### src/rtl/pulse_readout_ctrl_pkg.sv
// Shared types and pulse-word field layout for the pulse readout controller.
// Pure declarations: no latency, no flow control.
package pulse_ctrl_pkg;

    typedef enum logic [1:0] {
        IDLE  = 2'd0,
        ARM   = 2'd1,
        RUN   = 2'd2,
        DRAIN = 2'd3
    } state_t;

    localparam int PULSE_W   = 64;
    localparam int INTEG_LSB = 0;
    localparam int INTEG_W   = 32;
    localparam int LEN_LSB   = 32;
    localparam int LEN_W     = 24;
    localparam int PEAK_LSB  = 56;
    localparam int PEAK_W    = 8;

    typedef struct packed {
        logic [PEAK_W-1:0]  peak;
        logic [LEN_W-1:0]   len;
        logic [INTEG_W-1:0] integ;
    } pulse_t;

    function automatic logic [PEAK_W-1:0] pulse_peak(input logic [PULSE_W-1:0] w);
        return w[PEAK_LSB +: PEAK_W];
    endfunction

endpackage

### src/rtl/pulse_readout_ctrl_if.sv
// Host read stream: oldest buffered pulse word with valid/ready handshake.
// Word transfers on a cycle where rd_valid and rd_ready are both high.
interface pulse_readout_ctrl_if;
    import pulse_ctrl_pkg::*;

    logic               rd_valid;
    logic               rd_ready;
    logic [PULSE_W-1:0] rd_data;

    modport master (output rd_valid, output rd_data, input rd_ready);
    modport slave  (input rd_valid, input rd_data, output rd_ready);

endinterface

### src/rtl/pulse_event_fifo.sv
// Synchronous first-word-fall-through FIFO with registered head word and level.
// Push shows on rd_data one cycle later; push while full is accepted only alongside a pop.
module pulse_event_fifo #(
    parameter int WIDTH = 64,
    parameter int AW    = 4
) (
    input  logic             clk,
    input  logic             rst_n,
    input  logic             push,
    input  logic [WIDTH-1:0] push_data,
    input  logic             rd_ready,
    output logic             rd_valid,
    output logic [WIDTH-1:0] rd_data,
    output logic [AW:0]      level,
    output logic [AW:0]      level_nxt,
    output logic             full,
    output logic             empty
);
    localparam int DEPTH = 1 << AW;

    logic [WIDTH-1:0] mem [DEPTH];
    logic [AW-1:0]    wr_ptr;
    logic [AW-1:0]    rd_ptr;
    logic [AW-1:0]    rd_ptr_nxt;
    logic [AW:0]      level_after_pop;
    logic             pop;
    logic             push_ok;

    assign full            = (level == (AW+1)'(DEPTH));
    assign empty           = (level == '0);
    assign pop             = rd_valid & rd_ready;
    assign push_ok         = push & (~full | pop);
    assign rd_ptr_nxt      = rd_ptr + AW'(pop);
    assign level_after_pop = level - (AW+1)'(pop);
    assign level_nxt       = level_after_pop + (AW+1)'(push_ok);

    always_ff @(posedge clk) begin
        if (push_ok) begin
            mem[wr_ptr] <= push_data;
        end
    end

    // A word landing in an otherwise-empty FIFO bypasses the array so it is visible next cycle.
    always_ff @(posedge clk) begin
        if (!rst_n) begin
            wr_ptr   <= '0;
            rd_ptr   <= '0;
            level    <= '0;
            rd_valid <= 1'b0;
            rd_data  <= '0;
        end else begin
            if (push_ok) begin
                wr_ptr <= wr_ptr + AW'(1);
            end
            rd_ptr   <= rd_ptr_nxt;
            level    <= level_nxt;
            rd_valid <= (level_nxt != '0);
            if (push_ok && (level_after_pop == '0)) begin
                rd_data <= push_data;
            end else begin
                rd_data <= mem[rd_ptr_nxt];
            end
        end
    end

endmodule

### src/rtl/pulse_readout_ctrl.sv
// Run control + event buffer for the pulse integrator; optional peak filter via PULSE_PEAK_FILTER_EN.
// Words appear on rd one cycle after pulse_ready; halt is registered, raised when FIFO free space <= HALT_MARGIN.
module pulse_readout_ctrl
    import pulse_ctrl_pkg::*;
#(
    parameter int FIFO_AW     = 4,
    parameter int HALT_MARGIN = 2,
    parameter int ARM_CYCLES  = 4
) (
    input  logic                 clk,
    input  logic                 rst_n,
    input  logic                 cmd_start,
    input  logic                 cmd_stop,
    input  logic [7:0]           cfg_threshold,
`ifdef PULSE_PEAK_FILTER_EN
    input  logic [7:0]           cfg_peak_min,
`endif
    input  logic                 pulse_ready,
    input  logic [PULSE_W-1:0]   pulse_word,
    output logic [7:0]           disc,
    output logic                 halt,
    output logic                 run,
    pulse_readout_ctrl_if.master rd,
    output logic [FIFO_AW:0]     fifo_level,
    output logic [31:0]          event_cnt,
`ifdef PULSE_PEAK_FILTER_EN
    output logic [15:0]          reject_cnt,
`endif
    output logic [15:0]          drop_cnt
);
    localparam int DEPTH = 1 << FIFO_AW;
    localparam int ACW   = ($clog2(ARM_CYCLES + 1) < 1) ? 1 : $clog2(ARM_CYCLES + 1);

    state_t           state;
    logic [ACW-1:0]   arm_cnt;
    logic [FIFO_AW:0] level_nxt;
    logic             fifo_full;
    logic             fifo_empty;
    logic             capture_raw;
    logic             capture;
    logic             pop;
    logic             accepted;
    logic             dropped;
    logic             start_acc;
    logic             near_full_nxt;

    assign start_acc   = (state == IDLE) & cmd_start & ~cmd_stop;
    assign capture_raw = pulse_ready & (state != IDLE);
    assign pop         = rd.rd_valid & rd.rd_ready;
    assign accepted    = capture & (~fifo_full | pop);
    assign dropped     = capture & ~accepted;

    // Looking at next-cycle occupancy keeps halt aligned with the fifo_level it reflects.
    assign near_full_nxt = (DEPTH - int'(level_nxt)) <= HALT_MARGIN;

`ifdef PULSE_PEAK_FILTER_EN
    logic [7:0] peak_min_q;
    logic       peak_ok;

    assign peak_ok = (pulse_peak(pulse_word) >= peak_min_q);
    assign capture = capture_raw & peak_ok;

    always_ff @(posedge clk) begin
        if (!rst_n) begin
            peak_min_q <= '0;
            reject_cnt <= '0;
        end else if (start_acc) begin
            peak_min_q <= cfg_peak_min;
            reject_cnt <= '0;
        end else if (capture_raw && !peak_ok && (reject_cnt != 16'hFFFF)) begin
            reject_cnt <= reject_cnt + 16'd1;
        end
    end
`else
    assign capture = capture_raw;
`endif

    pulse_event_fifo #(
        .WIDTH (PULSE_W),
        .AW    (FIFO_AW)
    ) u_fifo (
        .clk       (clk),
        .rst_n     (rst_n),
        .push      (capture),
        .push_data (pulse_word),
        .rd_ready  (rd.rd_ready),
        .rd_valid  (rd.rd_valid),
        .rd_data   (rd.rd_data),
        .level     (fifo_level),
        .level_nxt (level_nxt),
        .full      (fifo_full),
        .empty     (fifo_empty)
    );

    // HALT_MARGIN must be >= 1: the integrator can finish one more pulse after halt rises.
    always_ff @(posedge clk) begin
        if (!rst_n) begin
            state     <= IDLE;
            arm_cnt   <= '0;
            disc      <= '0;
            halt      <= 1'b1;
            run       <= 1'b0;
            event_cnt <= '0;
            drop_cnt  <= '0;
        end else begin
            case (state)
                IDLE: begin
                    halt <= 1'b1;
                    if (start_acc) begin
                        state   <= ARM;
                        arm_cnt <= '0;
                        disc    <= cfg_threshold;
                        run     <= 1'b1;
                    end
                end
                ARM: begin
                    halt <= 1'b1;
                    if (cmd_stop) begin
                        state <= DRAIN;
                        run   <= 1'b0;
                    end else if (arm_cnt == ACW'(ARM_CYCLES)) begin
                        state <= RUN;
                        halt  <= near_full_nxt;
                    end else begin
                        arm_cnt <= arm_cnt + ACW'(1);
                    end
                end
                RUN: begin
                    if (cmd_stop) begin
                        state <= DRAIN;
                        halt  <= 1'b1;
                        run   <= 1'b0;
                    end else begin
                        halt <= near_full_nxt;
                    end
                end
                DRAIN: begin
                    halt <= 1'b1;
                    if (fifo_empty) begin
                        state <= IDLE;
                    end
                end
                default: begin
                    state <= IDLE;
                    halt  <= 1'b1;
                    run   <= 1'b0;
                end
            endcase

            if (start_acc) begin
                event_cnt <= '0;
                drop_cnt  <= '0;
            end else begin
                if (accepted) begin
                    event_cnt <= event_cnt + 32'd1;
                end
                if (dropped && (drop_cnt != 16'hFFFF)) begin
                    drop_cnt <= drop_cnt + 16'd1;
                end
            end
        end
    end

endmodule

### src/flat_wrapper.sv
// flat-port wrapper written by rule: the top's interface ports become plain ports
module pulse_readout_ctrl_flat import pulse_ctrl_pkg::*;
#(
    parameter int FIFO_AW     = 4,
    parameter int HALT_MARGIN = 2,
    parameter int ARM_CYCLES  = 4
)
  (clk, rst_n, cmd_start, cmd_stop, cfg_threshold, pulse_ready, pulse_word, disc, halt, run, fifo_level, event_cnt, drop_cnt, rd_rd_valid, rd_rd_data, rd_rd_ready);
  pulse_readout_ctrl_if rd_i ();
  input  logic clk;
  input  logic rst_n;
  input  logic cmd_start;
  input  logic cmd_stop;
  input  logic [7:0] cfg_threshold;
  input  logic pulse_ready;
  input  logic [PULSE_W-1:0] pulse_word;
  output logic [7:0] disc;
  output logic halt;
  output logic run;
  output logic [FIFO_AW:0] fifo_level;
  output logic [31:0] event_cnt;
  output logic [15:0] drop_cnt;
  output wire logic [$bits(rd_i.rd_valid)-1:0] rd_rd_valid;
  output wire logic [$bits(rd_i.rd_data)-1:0] rd_rd_data;
  input wire logic [$bits(rd_i.rd_ready)-1:0] rd_rd_ready;
  assign rd_rd_valid = rd_i.rd_valid;
  assign rd_rd_data = rd_i.rd_data;
  assign rd_i.rd_ready = rd_rd_ready;
  pulse_readout_ctrl #(.FIFO_AW(FIFO_AW), .HALT_MARGIN(HALT_MARGIN), .ARM_CYCLES(ARM_CYCLES)) u_core (.clk(clk), .rst_n(rst_n), .cmd_start(cmd_start), .cmd_stop(cmd_stop), .cfg_threshold(cfg_threshold), .pulse_ready(pulse_ready), .pulse_word(pulse_word), .disc(disc), .halt(halt), .run(run), .rd(rd_i), .fifo_level(fifo_level), .event_cnt(event_cnt), .drop_cnt(drop_cnt));
endmodule
### config.mk
export PLATFORM = ihp-sg13g2
export DESIGN_NAME = pulse_readout_ctrl_flat
export DESIGN_NICKNAME = d
export VERILOG_FILES = /design/src/rtl/pulse_readout_ctrl_pkg.sv /design/src/rtl/pulse_readout_ctrl_if.sv /design/src/rtl/pulse_event_fifo.sv /design/src/rtl/pulse_readout_ctrl.sv /design/src/flat_wrapper.sv
export SDC_FILE = /design/constraint.sdc
export NUM_CORES = 1
export LEC_CHECK = 0
export ABC_AREA = 1
export BUFFER_PORTS_ARGS = -buffer_cell sg13g2_buf_2
export CAP_MARGIN = 30
export CORE_ASPECT_RATIO = 0.6
export CORE_MARGIN = 20
export CORE_UTILIZATION = 65
export DETAILED_ROUTE_END_ITERATION = 16
export GPL_TIMING_DRIVEN = 1
export MAX_ROUTING_LAYER = Metal4
export PLACE_DENSITY = 0.92
export SLEW_MARGIN = 5
export SYNTH_ARGS = -nofsm -noshare
export SYNTH_HDL_FRONTEND = slang
export SYNTH_HIERARCHICAL = 1
export SYNTH_SLANG_ARGS = --single-unit
### constraint.sdc
create_clock -name clk -period 5.3 [get_ports clk]
set_input_delay 1.325 -clock clk [delete_from_list [all_inputs] [get_ports clk]]
set_output_delay 1.325 -clock clk [all_outputs]
set_load 0.05 [all_outputs]
After elaboration in Yosys (flattened, before gate mapping)
Memory sizes are Yosys's and may differ from the RTL's. Cells that the tools add are included.

Register bits: 141. Latch bits: 0. Bits in writable memories: 1024. Memory bits (read-only): 0. Output and inout bits: 128. Memories: 1.

Add/sub/neg operators: 8. $mul: 0. Div/mod/pow operators: 0. Order comparisons: 1. Eq/ne operators: 13. Shift-type cells: 0. Mux-type cells: 20. Bitwise operators: 11. Reductions and logical operators: 16.

Memory list: u_core.u_fifo.mem (words 16, bits a word 64, read ports 1, clocked after memory_dff 0, wr ports 1, line pulse_event_fifo.sv:21) `logic [WIDTH-1:0] mem [DEPTH];`.

Operators by type and width (count): two-way mux 64 bit (1); adder 32 x 1 -> 32 bit (second input constant) (1); <= comparator 32 x 3 -> 1 bit (second input constant) (1); adder 16 x 1 -> 16 bit (second input constant) (1); inequality test 16 bit (second input constant) (1); logical NOT 5 bit (2); two-way mux 2 bit (5); two-way mux 3 bit (3); one-hot mux 2 bit (4 select lines) (1); AND reduction 4 bit (2); two-way mux 1 bit (7); AND 1 bit (6); inequality test 2 x 1 -> 1 bit (second input constant) (3); inequality test 2 bit (second input constant) (3); one-hot mux 3 bit (2 select lines) (1); nonzero test 2 bit (3); OR reduction 2 bit (3); subtractor 5 x 5 -> 6 bit (first input constant) (1); adder 5 x 1 -> 5 bit (1); == test 5 bit (second input constant) (1); nonzero test 5 bit (1); subtractor 5 x 1 -> 5 bit (1); adder 4 x 1 -> 4 bit (1); adder 4 x 1 -> 4 bit (second input constant) (1); other kinds (13) (18).

Logic depth before layout (Yosys ltp)
Gate-level depths: netlist (run 1).

Depth after elaboration: 10. Gate-level depth with buffers: 17.

By module
The synthesis (run 1) kept the hierarchy.

By module, submodules not included: pulse_event_fifo (instances 1, cells an instance 6128, area each 104213.7 µm², seq. area each 53985.7 µm²); pulse_readout_ctrl (instances 1, cells an instance 357, area each 5477.7 µm², seq. area each 3086.3 µm²).

Worst setup path before layout (run 1)
OpenSTA, ideal clock, no wires.

Path kind: input-to-reg. Start point: input port pulse_ready. End point: register u_core.event_cnt[30]. Data arrival time: 2.653 ns. Path slack: 2.526 ns. Stages: 11. Cells stage by stage: nor2b_2 > nand2_2 > nor3_2 > nand4_1 > nor3_2 > nand3_1 > nor3_2 > nand3_1 > inv_1 > a21oi_1 > nor2_1.

Cells in the longest elaborated chain, start to end: 2.

Ends and longest elaborated chain: start, declared (line flat_wrapper.sv:15) `input logic pulse_ready;`; AND 1 bit (line pulse_readout_ctrl.sv:48) `assign capture_raw = pulse_ready & (state != IDLE);`; AND 1 bit (line pulse_readout_ctrl.sv:50) `assign accepted = capture & (~fifo_full | pop);`; end signal, assigned (line pulse_readout_ctrl.sv:155) `event_cnt <= event_cnt + 32'd1;`; end, declared (line pulse_readout_ctrl.sv:25) `output logic [31:0] event_cnt,`.

No other way between the ends. A chain may end at the register's enable or synchronous reset.

Final worst setup path (run 1)
Start point: input port rd_rd_ready. End point: register u_core.u_fifo.rd_data[24].

Cells in the longest elaborated chain, start to end: 5.

Ends and longest elaborated chain: start, declared (line flat_wrapper.sv:25) `input wire logic [$bits(rd_i.rd_ready)-1:0] rd_rd_ready;`; AND 1 bit * (line pulse_event_fifo.sv:31) `assign pop = rd_valid & rd_ready;`; branches (longest 3 deep; another with memory read (16 x 64 bit)); two-way mux 64 bit * (line pulse_event_fifo.sv:58) `if (push_ok && (level_after_pop == '0)) begin`; end signal, assigned (line pulse_event_fifo.sv:59) `rd_data <= push_data;`; end signal, assigned (line pulse_event_fifo.sv:61) `rd_data <= mem[rd_ptr_nxt];`; end, declared (line pulse_event_fifo.sv:13) `output logic [WIDTH-1:0] rd_data,`.

Mark *: on every way between the ends.

==> results, run 1 <==
- The biggest area consumer among synthesized cells is dfrbpq_1.
- The critical path ends at u_core/u_fifo/rd_data[24].
- The highest fanout seen on the critical path is 8.
- The uppermost metal layer occupied by signal nets is Metal4.
- Headroom to the max-slew limit came out at 0.704.
- The per-instance average area after synthesis is 16.9 µm².
- The area taken by flip-flops and latches is 57100 µm².
- The number of nets in the final layout is 8373.
- After synthesis the netlist holds a flip-flop and latch count of 1165.
- Summed over all layers, the routed wires come to 248000 µm.
- The cell type with the highest occurrence count on the critical path is buf_1.
- The sort of element at the start of the critical path is a primary input.
- The final number of max-transition violations is 0.
- By area the synthesized netlist is led by dfrbpq_1, o21ai_1, nand2_1.
- In this run the worst setup path begins at rd_rd_ready.
- Measured in cells, the most critical reg-to-reg path has a length of 17.
- The critical path in this run is classified as in -> reg.
- The post-route Metal2 wirelength is 119000 µm.
- After global routing the overflow that remains totals 0.
- In the routed design, unresolved DRC markers number 0.
- The die is 358 µm tall.
- The die covers 204000 µm².
- The count of unique library cells instantiated by Yosys is 35.
- After filler insertion, the fill cell instance count of the layout stands at 6334.
- The per-cell via count in the routed design is 6.30.
- The initial core utilization is 0.660.
- The checks that failed: fanout limit.
- The mapped netlist covers 110000 µm².
- The most used flip-flop cell after synthesis is dfrbpq_1.
- In this run, post-CTS hold repair placed 0 buffers.
- The number of placed I/O pins is 206.
- The wire length of the first global-routing pass is 377000 µm.
- Of the post-synthesis cell area, the dominant cell type holds 0.520.
- The delay of the slowest cell on the worst path is 0.24 ns.
- STA puts the critical path data arrival time at 4.03 ns.
- TritonCTS built the clock tree.
- The number of clock buffers added by TritonCTS is 195.
- For the final routed database, the setup TNS stands at 0 ns.
- The time the worst path needs with I/O delays and setup is 3.72 ns.
- For this design the static power due to leakage is 3520 nW.
- The detail route stage leaves a number of antenna-violating nets equal to 0.
- o21ai_1 is the most common cell in the netlist.
- The worst-case IR drop observed on VDD is 7.90 mV.
- The clock net in this run drives a total of 1165 sinks.
- Summing over every cut layer, the via total after detailed routing is 52359.
- The setup slack of the worst register-to-register path is 2.32 ns.
- For the pin with the worst max-slew slack, the measured transition is 0.741 ns.
- The well tap count is 0.
- The clock insertion delay at the later pin of the skew report is 0.43 ns.
- Buffers placed on the I/O ports in this run total 205.
- The worst path setup slack after routing is 1.58 ns.
- Summing all multi-input logic gate instances after layout gives 42000 µm².
- The setup fix buffers added after clock tree synthesis is 0.
- The number of antenna violations at the first check in global routing is 0.
- The worst-case clock skew is 0.0198 ns.
- Post-CTS repair changed the size of 0 cells.
- Entering global routing, the biggest net connects 17 pins.
- The global-route usage over all layers is 0.209.
- Setup violations remaining at the end of the flow were counted as 0.
- The slowest cell on the critical path is buf_1.
- Wire segments on Metal3 add up to 106000 µm in the final route.
- The flow ran to the end, but the final reports show violations.
- The share of layout cells above drive strength 1 is 0.134.
- The maximum clock insertion buffer count is 4.
- The worst setup path is captured at a flop.
- The initialized floorplan defines 83 standard-cell rows.
- The via count of the first global-routing pass is 51860.
- The required time at the worst-slack endpoint is 5.60 ns.
- The wire length on Metal4 is 22800 µm.
- Relative to the synthesized area, the layout overhead comes to 14.6%.
- The share of the clock period used by the worst path after layout is 0.703.
- The tightest min-delay check is of the reg -> reg type.
- CTS built an H-tree with a depth of 5.
- The critical path goes through buf_2, nand2_2, nor2b_2, nand3_1, buf_1, nand2_2, buf_1, buf_1, buf_1, buf_1, buf_1, buf_1, o21ai_1, o21ai_1, nor2_1, nor2_2, nor2_2, nor2_2.
- The placer's final routability congestion estimate is 0.585.
- The region available for standard cell placement spans 166000 µm².
- Yosys printed 5 warnings.
- The startpoint of the worst register-to-register path is u_core/u_fifo/rd_valid.
- The overall die width is 570 µm.
- In the synthesized netlist, the cells that appear most often are o21ai_1, dfrbpq_1, nand2_1, nand3_1, nand2b_1.
- The final antenna diode count is 0.
- The first TritonRoute pass finished after 5 iterations.
- Including well taps, the total number of placed cells is 8098.
- The root buffer cell chosen for the clock tree is buf_16.
- The final number of hold-violating endpoints is 0.
- The power density over the cells is 211 nW/µm².
- The post-layout total power is 26.6 mW.
- The final cell count without fillers is 8308.
- The wire length per cell is 29.8 µm.
- The pre-CTS setup slack is 1.28 ns.
- Setup repair after global routing left no endpoint under its margin.
- After clock tree synthesis, the clock-pin slew on the worst setup and hold paths is 0.02 ns.
- In this run, the number of DRC markers left after iteration 0 of detailed routing was 4266.
- The max-fanout violation count is 1.
- The count of mapped cells out of synthesis is 6485.
- The destination of the worst register-to-register timing path is u_core/u_fifo/rd_data[24].
- The final standard cell utilization of the core is 0.756.
- The highest clock rate is 269 MHz.
- Of the synthesized area, sequential elements account for 0.520.
- The number of maximum-capacitance constraint violations is 0.
- Detailed placement ended at an HPWL of 169000 µm.
[final cells by class]
type                            instances  area share
Tie cell                             1165      0.0673
Timing Repair Buffer                 1022      0.0621
Inverter                              148     0.00676
Sequential cell                      1165       0.454
Clock buffer                          210      0.0756
Multi-Input combinational cell       4598       0.334
[state kept, by name, indices dropped and copies added, names as in the netlist]
name	cells
u_core/event_cnt	32
u_core/u_fifo/level	5
u_core/halt	1
u_core/u_fifo/rd_data	64
u_core/run	1
u_core/u_fifo/mem	1024
u_core/disc	8
u_core/u_fifo/rd_ptr	4
u_core/drop_cnt	16
u_core/u_fifo/wr_ptr	4
u_core/arm_cnt	3
u_core/u_fifo/rd_valid	1
u_core/state	2
[power by group]
group	switching [mW]	internal [mW]
Clock	2.86	5.75
Combinational	2.97	1.55
Sequential	0.317	13.1
[cells by family (layout without fill, tap and decap cells)]
logic type | after synthesis | in the layout | share of synthesized area
AND/OR/NAND/NOR | 3288 | 3288 | 0.274
AO/OA/AOI/OAI | 1300 | 1300 | 0.108
flip-flops | 1165 | 1165 | 0.520
buffers and inverters | 720 | 1380 | 0.0967
XOR/XNOR | 10 | 10 | 0.00132
other | 2 | 1165 | 0.000132
[layout by cell type, fill, tap and decap left out, drive strengths merged]
master / instances
buf: 1232
nand4: 11
nand2b: 745
nand3: 697
or2: 1
and4: 1
and3: 3
tiehi: 1165
and2: 6
o21ai: 1261
nand2: 1209
a21o: 1
xnor2: 8
nor2: 465
nor2b: 36
nor4: 3
a221oi: 1
nand3b: 56
xor2: 2
dfrbpq: 1165
nor3: 55
inv: 148
a21oi: 37
[metal layers]
| metal | track usage | up-vias |
|---|---|---|
| Metal5 | - | - |
| Metal4 | 0.0170 | 0 |
| Metal3 | 0.234 | 3261 |
| Metal2 | 0.368 | 24397 |
| Metal1 | - | 24701 |
[through the flow]
stage | hold WS [ns] | instance area, µm²
3_5_place_dp | 0.278 | 116000
2_1_floorplan | 0.264 | 118000
6_report | 0.285 | 126000
5_1_grt | 0.292 | 126000
4_1_cts | 0.287 | 126000
3_3_place_gp | 0.274 | 116000
[worst min path at each step]
stage                                        start                       end  slack [ns]  cells after the start
after floorplan           u_core/u_fifo/mem[7][56]  u_core/u_fifo/mem[7][56]        0.26                      2
after global placement    u_core/u_fifo/mem[8][41]  u_core/u_fifo/mem[8][41]        0.27                      2
after detailed placement  u_core/u_fifo/mem[6][54]  u_core/u_fifo/mem[6][54]        0.28                      2
after CTS                 u_core/u_fifo/mem[2][51]  u_core/u_fifo/mem[2][51]        0.29                      2
after global routing      u_core/u_fifo/mem[9][34]  u_core/u_fifo/mem[9][34]        0.29                      2
final                     u_core/u_fifo/mem[6][57]  u_core/u_fifo/mem[6][57]        0.28                      2
[critical path, delay by kind of cell]
kind / cells / cell delay [ns]
AOI/OAI and AO/OA: 2 / 0.25
and+or+nand+nor: 8 / 0.92
buffers and inverters: 8 / 1.51
(Power assumes the default switching activity.)
==> inputs of run 2 (changes only) <==
Settings changed: CORE_UTILIZATION 65 to 62, PLACE_DENSITY 0.92 to 0.89.
Clock period 5.3 ns to 3.9 ns, I/O delays scaled along.
==> run 2 against run 1 <==
Wire length down 2.8%. Critical endpoint is now u_core/u_fifo/rd_data[63]. Global-route usage decreased by 1.4 points. Hold slack about the same. First-iteration DRC count fell by 18%. Largest cell class unchanged. Final area grew 0.36%. The run still ends with fanout limit unresolved. Clock power rose by 35%. Total power is 35% higher. Sequential power up 37%. Clock skew shrank 0.0077 ns.
==> results, run 2 (synthesis results as in run 1) <==
- TritonCTS built the clock tree.
- The checks that failed: fanout limit.
- The data arrival time at the worst-slack endpoint is 3.19 ns (-0.84 ns).
- The remaining antenna violation count after routing is 0 (unchanged).
- The number of nets in the final layout came to 8416 (+0.51%).
- The count of hold-fix buffers inserted at cts is 0 (unchanged).
- The count of clock tree sinks is 1165 (unchanged).
- The top cell types in the final layout, fill and taps aside, are o21ai_1, dfrbpq_1, tiehi.
- The share of layout cells above drive strength 1 is 0.138 (+0.00470).
- The number of setup violations in the final report is 0 (unchanged).
- The chip height is 366 µm (+2.1%).
- The final antenna diode count is 0 (unchanged).
- By startpoint and endpoint, the worst setup path is classified as in -> reg.
- The run finished, with violations left.
- The overall die width is 583 µm (+2.2%).
- The global-route usage over all layers is 0.195 (-0.0138).
- The post-detailed-routing wire length is 241000 µm (-2.8%).
- The min-delay analysis places its worst path in the category reg -> reg.
- The number of flip-flops under the largest register name is 1024 (unchanged).
- The worst path setup slack after routing is 1.01 ns (-0.569 ns).
- The total CTS buffers was 195 (unchanged).
- The number of maximum-capacitance constraint violations is 0 (unchanged).
- The tree is rooted in a buf_16.
- The well tap count is 0 (unchanged).
- The total via count after detailed routing is 51115 (-2.4%).
- The multi-input gate area in the final layout is 42000 µm² (unchanged).
- The required time at the worst-slack endpoint is 4.20 ns (-1.40 ns).
- The die outline area is 213000 µm² (+4.4%).
- The largest registers in the layout are u_core/u_fifo/mem: 1024 flops, u_core/u_fifo/rd_data: 64 flops, u_core/event_cnt: 32 flops.
- The sort of element at the start of the critical path is a primary input.
- The layout overhead on the synthesized area is 15.0%.
- The HPWL after detailed placement is 172000 µm (+1.7%).
- The leftover overflow at the end of global routing came to 0 (unchanged).
- The clock insertion delay at the later pin of the skew report is 0.43 ns (about the same).
- The initial core utilization is 0.629 (-0.0303).
- The highest ir drop seen on vdd came to 5.99 mV (-24%).
- The final number of hold-violating endpoints was 0 (unchanged).
- The maximum clock insertion buffer count is 4 (unchanged).
- The highest fanout seen on the critical path is 8 (unchanged).
- The post-CTS resize count was 0 (unchanged).
- The pin slew with the least headroom to its limit is 0.565 ns (-0.176 ns).
- The pre-CTS setup slack is 0.737 ns (-0.543 ns).
- The leakage dissipation is 3930 nW (+12%).
- The standard cell core area is 174000 µm² (+4.8%).
- The commonest non-fill, non-tap cell in the layout is o21ai_1.
- Setup repair after global routing left no endpoint under its margin.
- The power density over the cells is 285 nW/µm² (+35%).
- The per-cell via count in the routed design is 6.12 (-2.9%).
- The post-detailed-route DRC marker count came to 0 (unchanged).
- The via count of the first global-routing pass is 50747 (-2.1%).
- The final standard cell utilization of the core came to 0.724 (-0.0322).
- The accumulated negative setup slack is 0 ns (unchanged).
- The setup fix buffers added after clock tree synthesis was 0 (unchanged).
- The number of cells in the design after placement is 8141 (+0.53%).
- The count of standard-cell rows was 85 (+2.4%).
- For this run, the top clock speed supported by timing is 346 MHz.
- The CTS H-tree depth was 5 (unchanged).
- The type of destination of the critical path is a flop.
- The worst-case clock skew is 0.0121 ns (-0.00769 ns).
- The placer's final routability congestion estimate is 0.577 (-1.5%).
- The quantity of I/O buffers inserted on ports is 205 (unchanged).
- The worst max-slew margin expressed relative to the limit is 0.775 (+0.0701).
- The final number of max-transition violations is 0 (unchanged).
- The fill cell total of the finished layout came to 7226 (+14%).
- The number of placed I/O pins is 206 (unchanged).
- The wire length of the first global-routing pass is 367000 µm (-2.6%).
- The iteration-0 DRC count of the detailed router is 3501 (-18%).
- The number of antenna violations at the first check in global routing is 0 (unchanged).
- The share of the clock period used by the worst path after layout is 0.742.
- The max-fanout violation count is 1 (unchanged).
- u_core/u_fifo/mem holds more flip-flops than any other register.
- The clock slew at the register clock pins of the worst setup and hold paths was 0.03 ns (about the same).
- The total iterations of the first detailed-routing run is 5 (unchanged).
- The routed design could run at a clock period as short as 2.89 ns.
- The largest net degree at the start of global routing was 17 (unchanged).
- The area taken by flip-flops and latches is 57100 µm² (unchanged).
- The final cell count without fillers came to 8351 (+0.52%).
- The wire length per cell is 28.8 µm (-3.3%).
## run 2: stage by stage
stage	power (mW)	hold slack, ns	cell area, µm²
6_report	36.0	0.285	126000
5_1_grt	37.0	0.295	126000
4_1_cts	35.8	0.286	126000
3_5_place_dp	24.2	0.279	117000
3_3_place_gp	24.0	0.274	117000
2_1_floorplan	22.7	0.264	118000
## run 2: cell type report
cell class / count / area share
Clock buffer: 210 / 0.0753
Inverter: 148 / 0.00673
Multi-Input combinational cell: 4598 / 0.333
Sequential cell: 1165 / 0.452
Tie cell: 1165 / 0.0670
Timing Repair Buffer: 1065 / 0.0654
## run 2: per-layer routing
metal,vias up,wire length [µm],track usage
Metal1,24805,-,-
Metal3,2598,104000,0.222
Metal5,-,0,-
Metal4,0,18100,0.0105
Metal2,23712,119000,0.345
## run 2: final timing paths
check                                 from                         to  slack, ns  cells past startpoint
setup / recovery               rd_rd_ready  u_core/u_fifo/rd_data[63]       1.01                     16
hold / removal    u_core/u_fifo/mem[9][20]   u_core/u_fifo/mem[9][20]       0.29                      2
setup reg to reg    u_core/u_fifo/level[1]       u_core/event_cnt[24]       1.26                     16
hold reg to reg   u_core/u_fifo/mem[9][20]   u_core/u_fifo/mem[9][20]       0.29                      2
## run 2: critical path, stage by stage
cell	delay (ns)
buf_2	0.08
nand2_2	0.14
nor2b_2	0.10
nand3_1	0.22
buf_1	0.21
buf_1	0.19
buf_1	0.21
buf_1	0.19
buf_1	0.17
buf_1	0.17
nand3b_1	0.08
nand3_1	0.11
nand3_1	0.10
nand3_1	0.10
nor2b_2	0.11
nor2b_2	0.04
## run 2: power by group
part           switching [mW]  total, mW  internal, mW
combinational            3.92       6.06          2.14
clock                    3.83       11.6          7.81
sequential              0.440       18.3          17.8
total                    8.19       36.0          27.8
==> inputs of run 3 (changes only) <==
Settings changed: CORE_UTILIZATION 62 to 56, PLACE_DENSITY 0.89 to 0.85.
Clock period 3.9 ns to 2.6 ns, I/O delays scaled along.
==> run 3 against run 2 <==
The flow still finishes with violations (fanout limit). First-iteration DRC count down 4.8%. Clock skew up 0.013 ns. Sequential share of layout area down 0.62 points. Global-route usage down 2.2 points. Largest power group unchanged.
==> results, run 3 (synthesis results as in run 1) <==
- The total CTS buffers is 195 (unchanged).
- The share of layout cells above drive strength 1 was 0.156 (+0.0172).
- The setup slack of the worst register-to-register path is 0.42 ns (-0.84 ns).
- The global-route usage over all layers came to 0.173 (-0.0219).
- The path class of the tightest hold or removal check is reg -> reg.
- The delay of the slowest cell on the worst path was 0.20 ns (-0.02 ns).
- The setup fix buffers added after clock tree synthesis is 0 (unchanged).
- The worst setup path is launched from a primary input.
- The largest individual stage delay along the critical path comes from the cell buf_1.
- The critical path goes through buf_2, nand2_2, nor2b_2, nand3_1, buf_1, nand2_2, buf_8, buf_8, buf_1, buf_1, nor2_2, o21ai_1, nand3_1, nand3_1, nand2_2, nor2_2, nor2_2.
- The highest ir drop seen on vdd is 16.0 mV (+170%).
- The maximum clock insertion buffer count came to 4 (unchanged).
- The combinational group share of total power is 0.172 (+0.004).
- The final number of hold-violating endpoints was 0 (unchanged).
- The post-detailed-route DRC marker count is 0 (unchanged).
- The pin slew with the least headroom to its limit is 0.452 ns (-0.114 ns).
- The accumulated negative setup slack came to 0 ns (unchanged).
- The time the worst path needs with I/O delays and setup is 2.20 ns.
- The worst max-slew margin expressed relative to the limit was 0.820 (+0.0453).
- The post-detailed-routing wire length was 236000 µm (-1.9%).
- The flow ran to the end, but the final reports show violations.
- The standard cell core area was 192000 µm² (+10%).
- The layout overhead on the synthesized area is 16.6%.
- The count of clock tree sinks is 1165 (unchanged).
- In this run the critical register-to-register path is launched from u_core/u_fifo/rd_valid.
- The required time at the worst-slack endpoint is 2.90 ns (-1.30 ns).
- The number of antenna violations at the first check in global routing came to 0 (unchanged).
- The post-CTS resize count was 0 (unchanged).
- The clock tree from TritonCTS is built.
- The most critical setup path has its startpoint at rd_rd_ready.
- The total iterations of the first detailed-routing run came to 5 (unchanged).
- The count of hold-fix buffers inserted at cts is 0 (unchanged).
- The quantity of I/O buffers inserted on ports is 205 (unchanged).
- The wire length of the first global-routing pass came to 360000 µm (-2.0%).
- The largest net degree at the start of global routing is 17 (unchanged).
- The remaining antenna violation count after routing is 0 (unchanged).
- The leakage dissipation is 4920 nW (+25%).
- The worst-case clock skew is 0.0253 ns (+0.0132 ns).
- The initial core utilization was 0.571 (-0.0586).
- The most critical setup path has its endpoint at u_core/u_fifo/rd_data[52].
- The largest registers in the layout are u_core/u_fifo/mem: 1024 flops, u_core/u_fifo/rd_data: 64 flops, u_core/event_cnt: 32 flops.
- The number of nets in the final layout came to 8520 (+1.2%).
- The type of destination of the critical path is a flop.
- The highest fanout seen on the critical path is 8 (unchanged).
- The design internal power is 41.9 mW (+51%).
- The count of standard-cell rows came to 89 (+4.7%).
- The leftover overflow at the end of global routing is 0 (unchanged).
- The share of the clock period used by the worst path after layout is 0.846.
- The CTS H-tree depth is 5 (unchanged).
- The multi-input gate area in the final layout is 42000 µm² (unchanged).
- The number of placed I/O pins is 206 (unchanged).
- The destination of the worst register-to-register timing path is u_core/u_fifo/rd_data[52].
- The per-cell via count in the routed design is 5.89 (-3.7%).
- The sequential power share was 0.506 (-0.002).
- The iteration-0 DRC count of the detailed router was 3332 (-4.8%).
- The well tap count is 0 (unchanged).
- The highest clock rate is 454 MHz.
- The critical setup path kind is in -> reg.
- The final number of max-transition violations is 0 (unchanged).
- The clock slew at the register clock pins of the worst setup and hold paths was 0.03 ns (about the same).
- The depth of the worst register-to-register path is 16 (unchanged).
- The total net switching power is 12.2 mW (+49%).
- The post-layout total power is 54.1 mW (+50%).
- The overall die width was 611 µm (+4.9%).
- The library cells used most frequently in the layout, excluding fill and tap cells, are o21ai_1, dfrbpq_1, tiehi.
- The buffers plus inverters on the worst setup path is 6 (-1).
- The chip height is 383 µm (+4.6%).
- The max-fanout violation count came to 1 (unchanged).
- The placer's final routability congestion estimate is 0.574 (-0.45%).
- The final antenna diode count is 0 (unchanged).
- Setup repair after global routing left no endpoint under its margin.
- The die outline area is 234000 µm² (+9.7%).
- The register with the most flip-flops in the final layout is u_core/u_fifo/mem.
- The total via count after detailed routing is 49814 (-2.5%).
- The wire length per cell was 27.9 µm (-3.1%).
- The fill cell total of the finished layout came to 8813 (+22%).
- The data arrival time at the worst-slack endpoint was 2.50 ns (-0.69 ns).
- The proportion of power drawn by the clock network was 0.322 (-0.002).
- The area taken by flip-flops and latches is 57100 µm² (unchanged).
- The power density over the cells is 423 nW/µm² (+48%).
- The library cell used most frequently in the layout, excluding fill and tap cells, is o21ai_1.
- The number of flip-flops under the largest register name is 1024 (unchanged).
- The number of maximum-capacitance constraint violations is 0 (unchanged).
- The HPWL after detailed placement came to 175000 µm (+1.8%).
- Clock tree synthesis selected as its root buffer the cell buf_16.
- The cell family contributing the most delay on the critical path is simple AND/OR/NAND/NOR gates.
- The logic depth of the worst setup path including buffers is 17 (+1).
- The net switching share of the total power is 0.226 (-0.00203).
- The via count of the first global-routing pass came to 50023 (-1.4%).
- The clock insertion delay at the later pin of the skew report is 0.43 ns (about the same).
- The number of setup violations in the final report is 0 (unchanged).
- The final reports fail on fanout limit.
==> run 3: cell count changes in the layout (fill, tap and decap cells not counted) <==
| cell | change |
|---|---|
| buf_1 | -56 |
| buf_4 | +43 |
| buf_8 | +30 |
| buf_2 | +86 |
| buf_16 | +1 |
==> run 3: worst min-delay path by stage <==
stage                                end                       from  slack [ns]  cells past startpoint
6_report        u_core/u_fifo/mem[5][33]   u_core/u_fifo/mem[5][33]        0.28                      2
5_1_grt          u_core/u_fifo/mem[9][6]    u_core/u_fifo/mem[9][6]        0.30                      2
4_1_cts         u_core/u_fifo/mem[3][36]   u_core/u_fifo/mem[3][36]        0.29                      2
3_5_place_dp    u_core/u_fifo/mem[2][26]   u_core/u_fifo/mem[2][26]        0.28                      2
3_3_place_gp   u_core/u_fifo/mem[11][55]  u_core/u_fifo/mem[11][55]        0.27                      2
2_1_floorplan   u_core/u_fifo/mem[7][56]   u_core/u_fifo/mem[7][56]        0.26                      2
==> run 3: power by group through the flow <==
stage | clock network, mW | logic (mW) | registers [mW]
after floorplan | 0 | 6.18 | 27.9
after global placement | 0 | 8.76 | 27.5
after detailed placement | 0 | 9.03 | 27.5
after CTS | 17.4 | 9.16 | 27.4
after global routing | 18.1 | 10.1 | 27.5
final | 17.4 | 9.29 | 27.4
==> run 3: final cells by class <==
class,count,share of cell area
multi-input cells,4598,0.328
inverters,148,0.00664
flip-flops and latches,1165,0.446
clock buffers,210,0.0743
repair buffers,1169,0.0782
tie cells,1165,0.0661
==> run 3: tightest hold or removal path, delay by kind of cell, from the launching register on <==
kind            cells  cell delay [ns]
flops               1             0.17
simple gates        1             0.04
compound gates      1             0.04
==> run 3: metrics by stage <==
stage | std cells | util | cell area (µm²) | hold slack [ns] | worst slack [ns]
after global placement | 8244 | 0.616 | 118000 | 0.274 | 0.177
after detailed placement | 8245 | 0.616 | 118000 | 0.278 | 0.0452
final | 8455 | 0.665 | 128000 | 0.285 | 0.400
after floorplan | 7648 | - | 118000 | 0.264 | 0.501
after global routing | 8455 | 0.665 | 128000 | 0.296 | 0.194
after CTS | 8455 | 0.665 | 128000 | 0.286 | 0.431
==> run 3: routing by layer <==
layer	global-route usage	routed length (µm)
Metal5	-	0
Metal3	0.206	106000
Metal4	0.00348	12100
Metal2	0.301	118000
